`src/rtl/sync_fifo_pkg.sv`:
```
// sync_fifo_pkg: shared types and sizing helper for the sync FIFO controller and its RAM
package sync_fifo_pkg;
  typedef enum logic {OUT_EMPTY, OUT_VALID} out_state_e;
  function automatic int fifo_depth(input int aw);
    return 1 << aw;
  endfunction
endpackage

```
`src/rtl/sync_fifo_ram.sv`:
```
// sync_fifo_ram: single write port, combinational read port storage cleared by either reset
module sync_fifo_ram import sync_fifo_pkg::*; #(
  parameter int ADDR_WIDTH = 4,
  parameter int DATA_WIDTH = 16
) (
  input  logic                  aclk,
  input  logic                  aresetn,
  input  logic                  srst,
  input  logic                  wr_en,
  input  logic [ADDR_WIDTH-1:0] wr_addr,
  input  logic [DATA_WIDTH-1:0] wr_data,
  input  logic [ADDR_WIDTH-1:0] rd_addr,
  output logic [DATA_WIDTH-1:0] rd_data
);
  logic [DATA_WIDTH-1:0] mem_q [fifo_depth(ADDR_WIDTH)];
  logic [DATA_WIDTH-1:0] mem_d [fifo_depth(ADDR_WIDTH)];
  always_comb begin
    mem_d = srst ? '{default: '0} : mem_q;
    mem_d[wr_addr] = (wr_en & !srst) ? wr_data : mem_d[wr_addr];
  end
  always_ff @(posedge aclk or negedge aresetn)
    if (!aresetn) mem_q <= '{default: '0};
    else mem_q <= mem_d;
  assign rd_data = mem_q[rd_addr];
endmodule

```
`src/rtl/sync_fifo_ctrl.sv`:
```
// sync_fifo_ctrl: valid/ready FIFO with RAM storage plus a registered first-word-fall-through output stage
module sync_fifo_ctrl import sync_fifo_pkg::*; #(
  parameter int ADDR_WIDTH    = 4,
  parameter int DATA_WIDTH    = 16,
  parameter int AFULL_THRESH  = fifo_depth(ADDR_WIDTH) - 2,
  parameter int AEMPTY_THRESH = 2
) (
  input  logic                  aclk,
  input  logic                  aresetn,
  input  logic                  srst,
  input  logic                  s_valid,
  output logic                  s_ready,
  input  logic [DATA_WIDTH-1:0] s_data,
  output logic                  m_valid,
  input  logic                  m_ready,
  output logic [DATA_WIDTH-1:0] m_data,
  output logic [ADDR_WIDTH:0]   count,
  output logic                  almost_full,
  output logic                  almost_empty
);
  localparam int DEPTH = fifo_depth(ADDR_WIDTH);
  localparam int CW = ADDR_WIDTH + 1;
  logic [CW-1:0] wr_ptr_q, wr_ptr_d, rd_ptr_q, rd_ptr_d, ram_cnt_q, ram_cnt_d, count_q, count_d;
  logic [DATA_WIDTH-1:0] m_data_q, m_data_d, rd_data;
  logic s_ready_q, s_ready_d, almost_full_q, almost_full_d, almost_empty_q, almost_empty_d;
  logic push, load;
  out_state_e state_q, state_d;
  sync_fifo_ram #(.ADDR_WIDTH(ADDR_WIDTH), .DATA_WIDTH(DATA_WIDTH)) u_ram (
    .aclk(aclk), .aresetn(aresetn), .srst(srst),
    .wr_en(push), .wr_addr(wr_ptr_q[ADDR_WIDTH-1:0]), .wr_data(s_data),
    .rd_addr(rd_ptr_q[ADDR_WIDTH-1:0]), .rd_data(rd_data)
  );
  // load uses the registered RAM count, so a word is never loadable on the edge it is written
  always_comb begin
    push = s_valid & s_ready_q;
    load = (ram_cnt_q != '0) & ((state_q == OUT_EMPTY) | m_ready);
    wr_ptr_d = srst ? '0 : wr_ptr_q + CW'(push);
    rd_ptr_d = srst ? '0 : rd_ptr_q + CW'(load);
    ram_cnt_d = srst ? '0 : ram_cnt_q + CW'(push) - CW'(load);
    state_d = srst ? OUT_EMPTY : load ? OUT_VALID : m_ready ? OUT_EMPTY : state_q;
    m_data_d = srst ? '0 : load ? rd_data : m_data_q;
    count_d = ram_cnt_d + CW'(state_d == OUT_VALID);
    s_ready_d = !srst & (ram_cnt_d < CW'(DEPTH));
    almost_full_d = count_d >= CW'(AFULL_THRESH);
    almost_empty_d = count_d <= CW'(AEMPTY_THRESH);
  end
  always_ff @(posedge aclk or negedge aresetn)
    if (!aresetn) begin
      wr_ptr_q <= '0;
      rd_ptr_q <= '0;
      ram_cnt_q <= '0;
      count_q <= '0;
      state_q <= OUT_EMPTY;
      m_data_q <= '0;
      s_ready_q <= 1'b0;
      almost_full_q <= 1'b0;
      almost_empty_q <= 1'b1;
    end else begin
      wr_ptr_q <= wr_ptr_d;
      rd_ptr_q <= rd_ptr_d;
      ram_cnt_q <= ram_cnt_d;
      count_q <= count_d;
      state_q <= state_d;
      m_data_q <= m_data_d;
      s_ready_q <= s_ready_d;
      almost_full_q <= almost_full_d;
      almost_empty_q <= almost_empty_d;
    end
  assign s_ready = s_ready_q;
  assign m_valid = state_q == OUT_VALID;
  assign m_data = m_data_q;
  assign count = count_q;
  assign almost_full = almost_full_q;
  assign almost_empty = almost_empty_q;
endmodule

```
`config.mk`:
```
export PLATFORM = ihp-sg13g2
export DESIGN_NAME = sync_fifo_ctrl
export DESIGN_NICKNAME = d
export VERILOG_FILES = /design/src/rtl/sync_fifo_pkg.sv /design/src/rtl/sync_fifo_ram.sv /design/src/rtl/sync_fifo_ctrl.sv
export SDC_FILE = /design/constraint.sdc
export NUM_CORES = 1
export LEC_CHECK = 0
export ABC_AREA = 1
export BUFFER_PORTS_ARGS = -buffer_cell sg13g2_buf_2
export CORE_ASPECT_RATIO = 1.2
export CORE_UTILIZATION = 50
export DETAILED_ROUTE_END_ITERATION = 8
export PLACE_DENSITY = 0.67
export RECOVER_POWER = 100
export SLEW_MARGIN = 10
export SYNTH_ARGS = -nofsm -noshare
export SYNTH_HDL_FRONTEND = slang
export SYNTH_SLANG_ARGS = --single-unit
export TNS_END_PERCENT = 20
```
`constraint.sdc`:
```
create_clock -name aclk -period 1.8 [get_ports aclk]
set_input_delay 0.27 -clock aclk [delete_from_list [all_inputs] [get_ports aclk]]
set_output_delay 0.27 -clock aclk [all_outputs]
set_load 0.01 [all_outputs]
```
==> results.cfg, run 1 <==
[clocking]
root_buffer = buf_8
numCtsBuffers = 46
clk_path_buf_depth = 3
cts_sinks = 294
insertion_delay_ns = 0.32
cts_tree = built
path_clk_slew_ns = 0.03
h-tree-depth = 3
hold_buffers = 0

[yosys]
netlist.area_leader.share = 0.465
synth_top_cell_by_area = dfrbpq_1
avgSynthCellArea_um2 = 14.3
synth_cell_types = 33
synth_area_um2 = 31000
synth-seq-cells = 294
yosys_warnings = 1
synthTopCellsByArea = dfrbpq_1 47%, a21oi_1 16%, o21ai_1 5.2%
syn-num-nets = 2193
synthFlopType = dfrbpq_1
syn_inst = 2172
ys_seq_area_frac = 0.465

[timing]
final.period_utilization = 0.956
rsz0062_at_grt = yes
setup_violations = 0
maxSlewHeadroom = 0.853
finalHoldViolCount = 0
maxSlewViolCount = 0
skew_ns = 0.0166
drv_fanout = 0
fin_crit_ns = 1.72
fmax_ghz = 0.581
worst_slew_pin_slew_ns = 0.369

[placed_design]
place.gp.congestion = 0.514
dpl_cell_area_um2 = 33500
port_buffers = 45
dp_hpwl_mm = 64.9

[setup_path]
cp.required_ns = 1.99
critPathMaxFanout = 8
critical_path_class = flop to flop
critPathArrivalTime_ns = 1.91
startpoint_type = flop
critPathCaptureType = flop

[die]
die_area_um2 = 80700
tapcell.inserted = 0
core_area_um2 = 60800
die_w_um = 262
fp.dieH_um = 308
rows = 71
start_util = 0.509
ios = 46

[route]
ant_nets = 0
first_iter_violations = 1563
wl_mm = 84.2
vias_per_cell = 7.05
routedWlPerCell_um = 33.2
drt_first_pass_iters = 5
num_vias = 17900
drc = 0

[grt]
grt_pass1_vias = 17000
grt_usage = 0.134
overflow = 0
grt_max_degree = 9
grt_pass1_wl_mm = 125
antenna_found_initial = 0

[min_path]
min_path_type = input port to flop

[final_layout]
drive_gt1_frac = 0.108
utilization = 0.585
fillers = 3336
design_area_um2 = 35600
n_antenna_cell = 0
layout_common_cells = 541 x a21oi_1, 377 x buf_1, 293 x dfrbpq_1, 215 x nor2_1, 178 x o21ai_1
layout_commonest_cell = a21oi_1
multi_input_area_um2 = 13300
finalNetCount = 2556
area_growth_pct = 14.9
register_area_um2 = 14400

[pwr]
p_leak_nw = 1770
max-vdd-ir-drop_mv = 27.5
power_mw = 19.6
p_per_area_nw_per_um2 = 550

[flow_run]
timing.max_cap.violations = 0

[run_status]
status = finished clean
power breakdown:
part           switching (mW)  total (mW)  internal, mW
Combinational            2.71        4.10          1.38
Clock                    2.00        5.58          3.59
Sequential              0.235        9.88          9.65
Total                    4.95        19.6          14.6
sequential cells by signal, indices dropped and copies added, names as in the netlist:
register and cells:
wr_ptr_q 4, u_ram.mem_q 256, almost_full 1, s_ready 1
count 5, m_valid 1, rd_ptr_q 4, m_data 16
ram_cnt_q 5, almost_empty 1
kinds of logic (layout without fill, tap and decap cells):
family | Yosys count | count (layout) | share of synthesized area
buf+inv | 404 | 769 | 0.106
mux | 5 | 5 | 0.00293
xor+xnor | 2 | 2 | 0.000937
simple gates | 683 | 683 | 0.189
flops | 294 | 294 | 0.465
compound gates | 784 | 784 | 0.236
synth_stat cells, drive strengths merged, types with 12 or more instances:
cell type	count
dfrbpq	294
nor2b	69
buf	235
nand2	97
inv	169
nand4	27
nand3	168
a22oi	40
nand2b	25
nor2	224
a221oi	16
nor3	36
o21ai	178
a21oi	543
and3	12
nor4	13
critical path, stage by stage (launching register included):
cell,delay (ns)
dfrbpq_1,0.22
inv_1,0.07
nor2_1,0.08
buf_4,0.14
inv_2,0.09
nor2_2,0.11
buf_1,0.14
buf_4,0.16
and3_1,0.15
nor4_2,0.05
nand4_1,0.05
o21ai_1,0.11
buf_2,0.14
a21oi_1,0.09
final timing paths:
kind                       cells past startpoint  slack [ns]                         end                  start
hold / removal                                 2        0.13           s_ready$_DFF_PN0_                   srst
hold reg to reg                                2        0.29       m_data[8]$_DFFE_PN0P_  m_data[8]$_DFFE_PN0P_
setup reg to reg                              13        0.08   u_ram.mem_q[69]$_DFF_PN0_  wr_ptr_q[1]$_DFF_PN0_
max in group asynchronous                      4        0.61  u_ram.mem_q[112]$_DFF_PN0_                aresetn
setup / recovery                              13        0.08   u_ram.mem_q[69]$_DFF_PN0_  wr_ptr_q[1]$_DFF_PN0_
min in group asynchronous                      1        0.29   u_ram.mem_q[43]$_DFF_PN0_                aresetn
stage by stage:
step                TNS, ns  std cells  setup WS, ns  hold slack [ns]
finish                    0       2537        0.0785            0.131
global route        -0.0776       2537       -0.0226            0.103
CTS                       0       2537       0.00713           0.0869
detailed placement   -0.672       2486       -0.0786            0.292
global placement     -0.765       2486       -0.0581            0.290
floorplan                 0       2172         0.333            0.292
per-layer routing:
metal	track usage	routed length, µm	up-vias
Metal5	0	172	-
Metal4	0.0102	6910	25
Metal3	0.214	37500	962
Metal2	0.326	39600	8518
Metal1	-	-	8386
area by class of cell:
type	count	area share
clock inverters	1	0.000204
repair buffers	550	0.137
multi-input cells	1474	0.375
clock buffers	49	0.0569
flip-flops and latches	294	0.405
inverters	169	0.0267
what timing repair did:
item	in CTS	in global routing
hold endpoints to repair	0	0
endpoints found under the setup margin	19	206
setup buffers	1	0
pin swaps	0	3
gates resized for setup	2	26
Power figures use the tool's default switching activity.
==> run 2: changes to the inputs <==
--- a/config.mk
+++ b/config.mk
@@ -5,7 +5,6 @@
 export SDC_FILE = /design/constraint.sdc
 export NUM_CORES = 1
 export LEC_CHECK = 0
-export ABC_AREA = 1
 export BUFFER_PORTS_ARGS = -buffer_cell sg13g2_buf_2
 export CORE_ASPECT_RATIO = 1.2
 export CORE_UTILIZATION = 50
==> results.cfg, run 2 <==
[final_layout]
largest_register_ffs = 256
layout_common_cells = 298 x buf_1, 293 x dfrbpq_1, 194 x nand3_1, 194 x o21ai_1, 89 x mux4_1
layout_commonest_cell = buf_1
n_antenna_cell = 0
finalNetCount = 1856
regMostFlops = u_ram.mem_q
area_growth_pct = 9.42
drive_gt1_frac = 0.102
design_area_um2 = 33400

[setup_path]
critical_path_class = flop to flop
rr_worst_depth = 9
critPathMaxFanout = 7
cp.required_ns = 2.00
critPathSlowestCell = dfrbpq_1
critPathArrivalTime_ns = 1.92
critPathCaptureType = flop
startpoint_type = flop
cpPeakStageDelay_ns = 0.25
cp_cell_sequence = buf_1 > nand2b_2 > nor3_2 > buf_1 > a22oi_1 > and4_1 > a22oi_1 > buf_2 > mux2_1

[placed_design]
dpl_cell_area_um2 = 31400
port_buffers = 45
dp_hpwl_mm = 55.9
place.gp.congestion = 0.490

[die]
core_area_um2 = 60400
start_util = 0.505
tapcell.inserted = 0
die_area_um2 = 79600
rows = 71
ios = 46
fp.dieH_um = 306
die_w_um = 261

[route]
drc = 0
drt_first_pass_iters = 5
first_iter_violations = 1368
wl_mm = 73.9
ant_nets = 0
routedWlPerCell_um = 40.2
vias_per_cell = 7.83
num_vias = 14400

[clocking]
hold_buffers = 0
insertion_delay_ns = 0.32
clk_path_buf_depth = 3
cts_tree = built
cts_sinks = 294
h-tree-depth = 3
numCtsBuffers = 46
path_clk_slew_ns = 0.03
root_buffer = buf_8

[timing]
maxSlewViolCount = 0
drv_fanout = 0
fmax_ghz = 0.580
skew_ns = 0.00574
fin_crit_ns = 1.72
fin_setup_tns_ns = 0
setup_violations = 0
maxSlewHeadroom = 0.838
finalHoldViolCount = 0
worst_slew_pin_slew_ns = 0.406
final.period_utilization = 0.957

[run_status]
status = finished clean

[grt]
metal4_usage = 0.0107
top_usage_layer = Metal2
grt_max_degree = 9
grt_pass1_vias = 13800
grt_pass1_wl_mm = 110
overflow = 0
grt_use_metal3 = 0.180
grtUsagemetal2 = 0.304
antenna_found_initial = 0
grt_usage = 0.120

[pwr]
p_per_area_nw_per_um2 = 509
p_leak_nw = 1900
max-vdd-ir-drop_mv = 7.72
power_mw = 17.0

[yosys]
yosysMostFrequentCell = dfrbpq_1
ys_seq_area_frac = 0.472
avgSynthCellArea_um2 = 19.4
yosys_warnings = 1
synth_cell_types = 36
syn_inst = 1575
netlist.area_leader.share = 0.472
synth_top_cell_by_area = dfrbpq_1
synth-seq-cells = 294
syn-num-nets = 1596
synth_area_um2 = 30500
ys_top_cells_by_count = 294 x dfrbpq_1, 194 x nand3_1, 194 x o21ai_1
synthTopCellsByArea = dfrbpq_1 47%, mux4_1 11%, nand3_1 5.8%
synthFlopType = dfrbpq_1

[min_path]
min_path_type = input port to flop
hold_path_depth = 3

[flow_run]
timing.max_cap.violations = 0
## run 2: worst paths after layout
path                                            start                    endpoint  slack (ns)
min in group asynchronous                     aresetn          count[1]$_DFF_PN0_        0.27
worst max register to register  wr_ptr_q[3]$_DFF_PN0_  u_ram.mem_q[151]$_DFF_PN0_        0.08
worst min-delay path                       s_data[10]   u_ram.mem_q[74]$_DFF_PN0_        0.22
worst max-delay path            wr_ptr_q[3]$_DFF_PN0_  u_ram.mem_q[151]$_DFF_PN0_        0.08
worst min register to register  m_data[0]$_DFFE_PN0P_       m_data[0]$_DFFE_PN0P_        0.29
max in group asynchronous                     aresetn  u_ram.mem_q[236]$_DFF_PN0_        0.65
## run 2: per-layer routing
metal	wire, µm	part of all wire
Metal5	408	0.0055
Metal4	6090	0.082
Metal3	31500	0.43
Metal2	35900	0.49
## run 2: timing repair
| item | CTS | global route |
|---|---|---|
| pin swaps | 0 | 4 |
| setup buffers | 0 | 7 |
| endpoints found under the hold margin | 0 | 0 |
| endpoints found under the setup margin | 7 | 104 |
| resized for setup | 1 | 9 |
## run 2: kinds of logic after synthesis
| group | synth area share |
|---|---|
| simple gates | 0.158 |
| compound gates | 0.111 |
| xor+xnor | 0.00713 |
| buf+inv | 0.0936 |
| flops | 0.472 |
| mux | 0.159 |
## run 2: cell type report
cell class / instances / area [µm²]
Clock buffer: 49 / 2030
Multi-Input combinational cell: 1061 / 13300
Sequential cell: 294 / 14400
Inverter: 14 / 78.0
Clock inverter: 1 / 7.26
Timing Repair Buffer: 418 / 3590
Fill cell: 3151 / 27000
## run 2: critical path: cells and delay by family, from the launching register on
kind / cells / cell delay, ns
DFF: 1 / 0.25
buffers and inverters: 3 / 0.53
AOI/OAI and AO/OA: 2 / 0.24
muxes: 1 / 0.11
and+or+nand+nor: 3 / 0.46
## run 2: stage by stage
stage	setup slack [ns]	util	instances	hold slack (ns)
6_report	0.0767	0.553	1837	0.215
5_1_grt	-0.0216	0.553	1837	0.189
4_1_cts	0.0370	0.553	1830	0.192
3_5_place_dp	0.0267	0.519	1780	0.289
3_3_place_gp	0.0777	0.519	1780	0.286
2_1_floorplan	0.404	-	1575	0.276
## run 2: where the power goes
part	total (mW)	switching, mW	internal [mW]
registers	9.30	0.129	9.17
clock network	5.55	1.96	3.59
logic	2.14	1.16	0.979
total	17.0	3.25	13.7
==> run 3: changes to the inputs <==
--- a/config.mk
+++ b/config.mk
@@ -10,9 +10,9 @@
 export CORE_UTILIZATION = 50
 export DETAILED_ROUTE_END_ITERATION = 8
 export PLACE_DENSITY = 0.67
-export RECOVER_POWER = 100
 export SLEW_MARGIN = 10
 export SYNTH_ARGS = -nofsm -noshare
 export SYNTH_HDL_FRONTEND = slang
+export SYNTH_HIERARCHICAL = 1
 export SYNTH_SLANG_ARGS = --single-unit
 export TNS_END_PERCENT = 20
==> results.cfg, run 3 <==
[run_status]
status = finished clean

[route]
wl_mm = 74.7
routedWlPerCell_um = 40.3
drt_first_pass_iters = 5
top_layer_used = Metal5
first_iter_violations = 1380
ant_nets = 0
wl_metal4_mm = 5.95
metal2_length_mm = 36.3
vias_per_cell = 7.82
num_vias = 14500
wl_metal3_mm = 32.2
drc = 0

[final_layout]
area_growth_pct = 11.6
layout_common_cells = 291 x dfrbpq_1, 258 x nand3_1, 236 x buf_1, 232 x o21ai_1, 123 x buf_2
largest_register_ffs = 256
regMostFlops = u_ram/mem_q
n_antenna_cell = 0
design_area_um2 = 33900
utilization = 0.563
finalNetCount = 1870
layout_commonest_cell = dfrbpq_1
drive_gt1_frac = 0.137

[clocking]
cts_sinks = 294
cts_tree = built
insertion_delay_ns = 0.33
cts_setup_buffers = 0
hold_buffers = 0
h-tree-depth = 3
clk_path_buf_depth = 3
numCtsBuffers = 46
path_clk_slew_ns = 0.03
root_buffer = buf_8

[timing]
fin_crit_ns = 1.70
maxSlewHeadroom = 0.808
drv_fanout = 0
setup_ws_ns = 0.100
maxSlewViolCount = 0
fmax_ghz = 0.588
worst_slew_pin_slew_ns = 0.481
setup_violations = 0
skew_ns = 0.0153
finalHoldViolCount = 0
final.period_utilization = 0.944

[grt]
antenna_found_initial = 0
overflow = 0
grt_pass1_vias = 14000
grt_max_degree = 9
grt_usage = 0.122
grt_pass1_wl_mm = 110

[placed_design]
dpl_cell_area_um2 = 31800
port_buffers = 45
dp_slack_ns = -0.0231
place.gp.congestion = 0.537
dp_hpwl_mm = 57.3

[yosys]
synthFlopType = dfrbpq_1
ys_seq_area_frac = 0.474
avgSynthCellArea_um2 = 19.3
syn-num-nets = 1597
synth-seq-cells = 294
ys_top_cells_by_count = 294 x dfrbpq_1, 258 x nand3_1, 232 x o21ai_1
syn_inst = 1576
synth_top_cell_by_area = dfrbpq_1
synth_cell_types = 40
yosysMostFrequentCell = dfrbpq_1
synthTopCellsByArea = dfrbpq_1 47%, mux4_1 11%, nand3_1 7.7%
synth_area_um2 = 30400
netlist.area_leader.share = 0.474
yosys_warnings = 4

[setup_path]
critPathMaxFanout = 8
critPathCaptureType = flop
critical_path_class = flop to flop
cp_num_buf_inv = 3
rr_worst_depth = 9
cp.depth = 9
cp.required_ns = 1.99
rrSetupSlack_ns = 0.10
critPathArrivalTime_ns = 1.89
cp_top_family = compound AO/OA/AOI/OAI gates
cp_cell_sequence = buf_4 > buf_2 > mux2_1 > nand2_1 > o21ai_1 > a221oi_1 > a21o_1 > buf_2 > o21ai_1
cpPeakStageDelay_ns = 0.26
startpoint_type = flop
critPathSlowestCell = dfrbpq_2

[die]
die_area_um2 = 79400
start_util = 0.504
fp.dieH_um = 305
ios = 46
die_w_um = 260
core_area_um2 = 60300
tapcell.inserted = 0
rows = 71

[pwr]
max-vdd-ir-drop_mv = 12.0
p_per_area_nw_per_um2 = 496
p_leak_nw = 1870

[min_path]
min_path_type = input port to async pin

[flow_run]
timing.max_cap.violations = 0
## run 3: repair_timing
item                                    4_1_cts  5_1_grt
endpoints found under the setup margin       16      180
gates resized for setup                       1       16
pin swaps                                     0        2
## run 3: cell type report
type | count | area (µm²)
Inverter | 17 | 102
Clock inverter | 1 | 7.26
Clock buffer | 49 | 2030
Sequential cell | 294 | 14400
Multi-Input combinational cell | 1081 | 13600
Fill cell | 3124 | 26400
Timing Repair Buffer | 409 | 3730
## run 3: worst paths after layout
kind / from / endpoint
max in group asynchronous: aresetn / u_ram/mem_q[199]$_DFF_PN0_
worst max-delay path: wr_ptr_q[0]$_DFF_PN0_ / u_ram/mem_q[100]$_DFF_PN0_
worst max register to register: wr_ptr_q[0]$_DFF_PN0_ / u_ram/mem_q[100]$_DFF_PN0_
worst min-delay path: aresetn / u_ram/mem_q[148]$_DFF_PN0_
worst min register to register: m_data[0]$_DFFE_PN0P_ / m_data[0]$_DFFE_PN0P_
min in group aclk: s_data[0] / u_ram/mem_q[144]$_DFF_PN0_
## run 3: power breakdown
group / total (mW) / switching, mW / internal [mW]
clock network: 5.55 / 1.96 / 3.59
registers: 9.20 / 0.119 / 9.08
logic: 2.09 / 1.05 / 1.04
total: 16.8 / 3.13 / 13.7
## run 3: per-stage QoR
step	TNS, ns	total power, mW	cells	hold slack [ns]
6_report	0	16.8	1851	0.267
5_1_grt	-0.190	17.2	1851	0.248
4_1_cts	0	16.8	1851	0.259
3_5_place_dp	-0.104	11.3	1801	0.291
3_3_place_gp	-0.0364	11.3	1801	0.287
2_1_floorplan	0	10.7	1576	0.274
## run 3: cell families after synthesis
kind of cell / share of synthesized area
xor gates and xnor gates: 0.00812
and+or+nand+nor: 0.171
DFF: 0.474
AOI/OAI and AO/OA: 0.0999
buffers and inverters: 0.0781
muxes: 0.169
## run 3: metal layers
layer / global-route usage / vias to the layer above
Metal5: 0 / -
Metal4: 0.0123 / 30
Metal3: 0.185 / 758
Metal2: 0.303 / 7013
Metal1: - / 6680
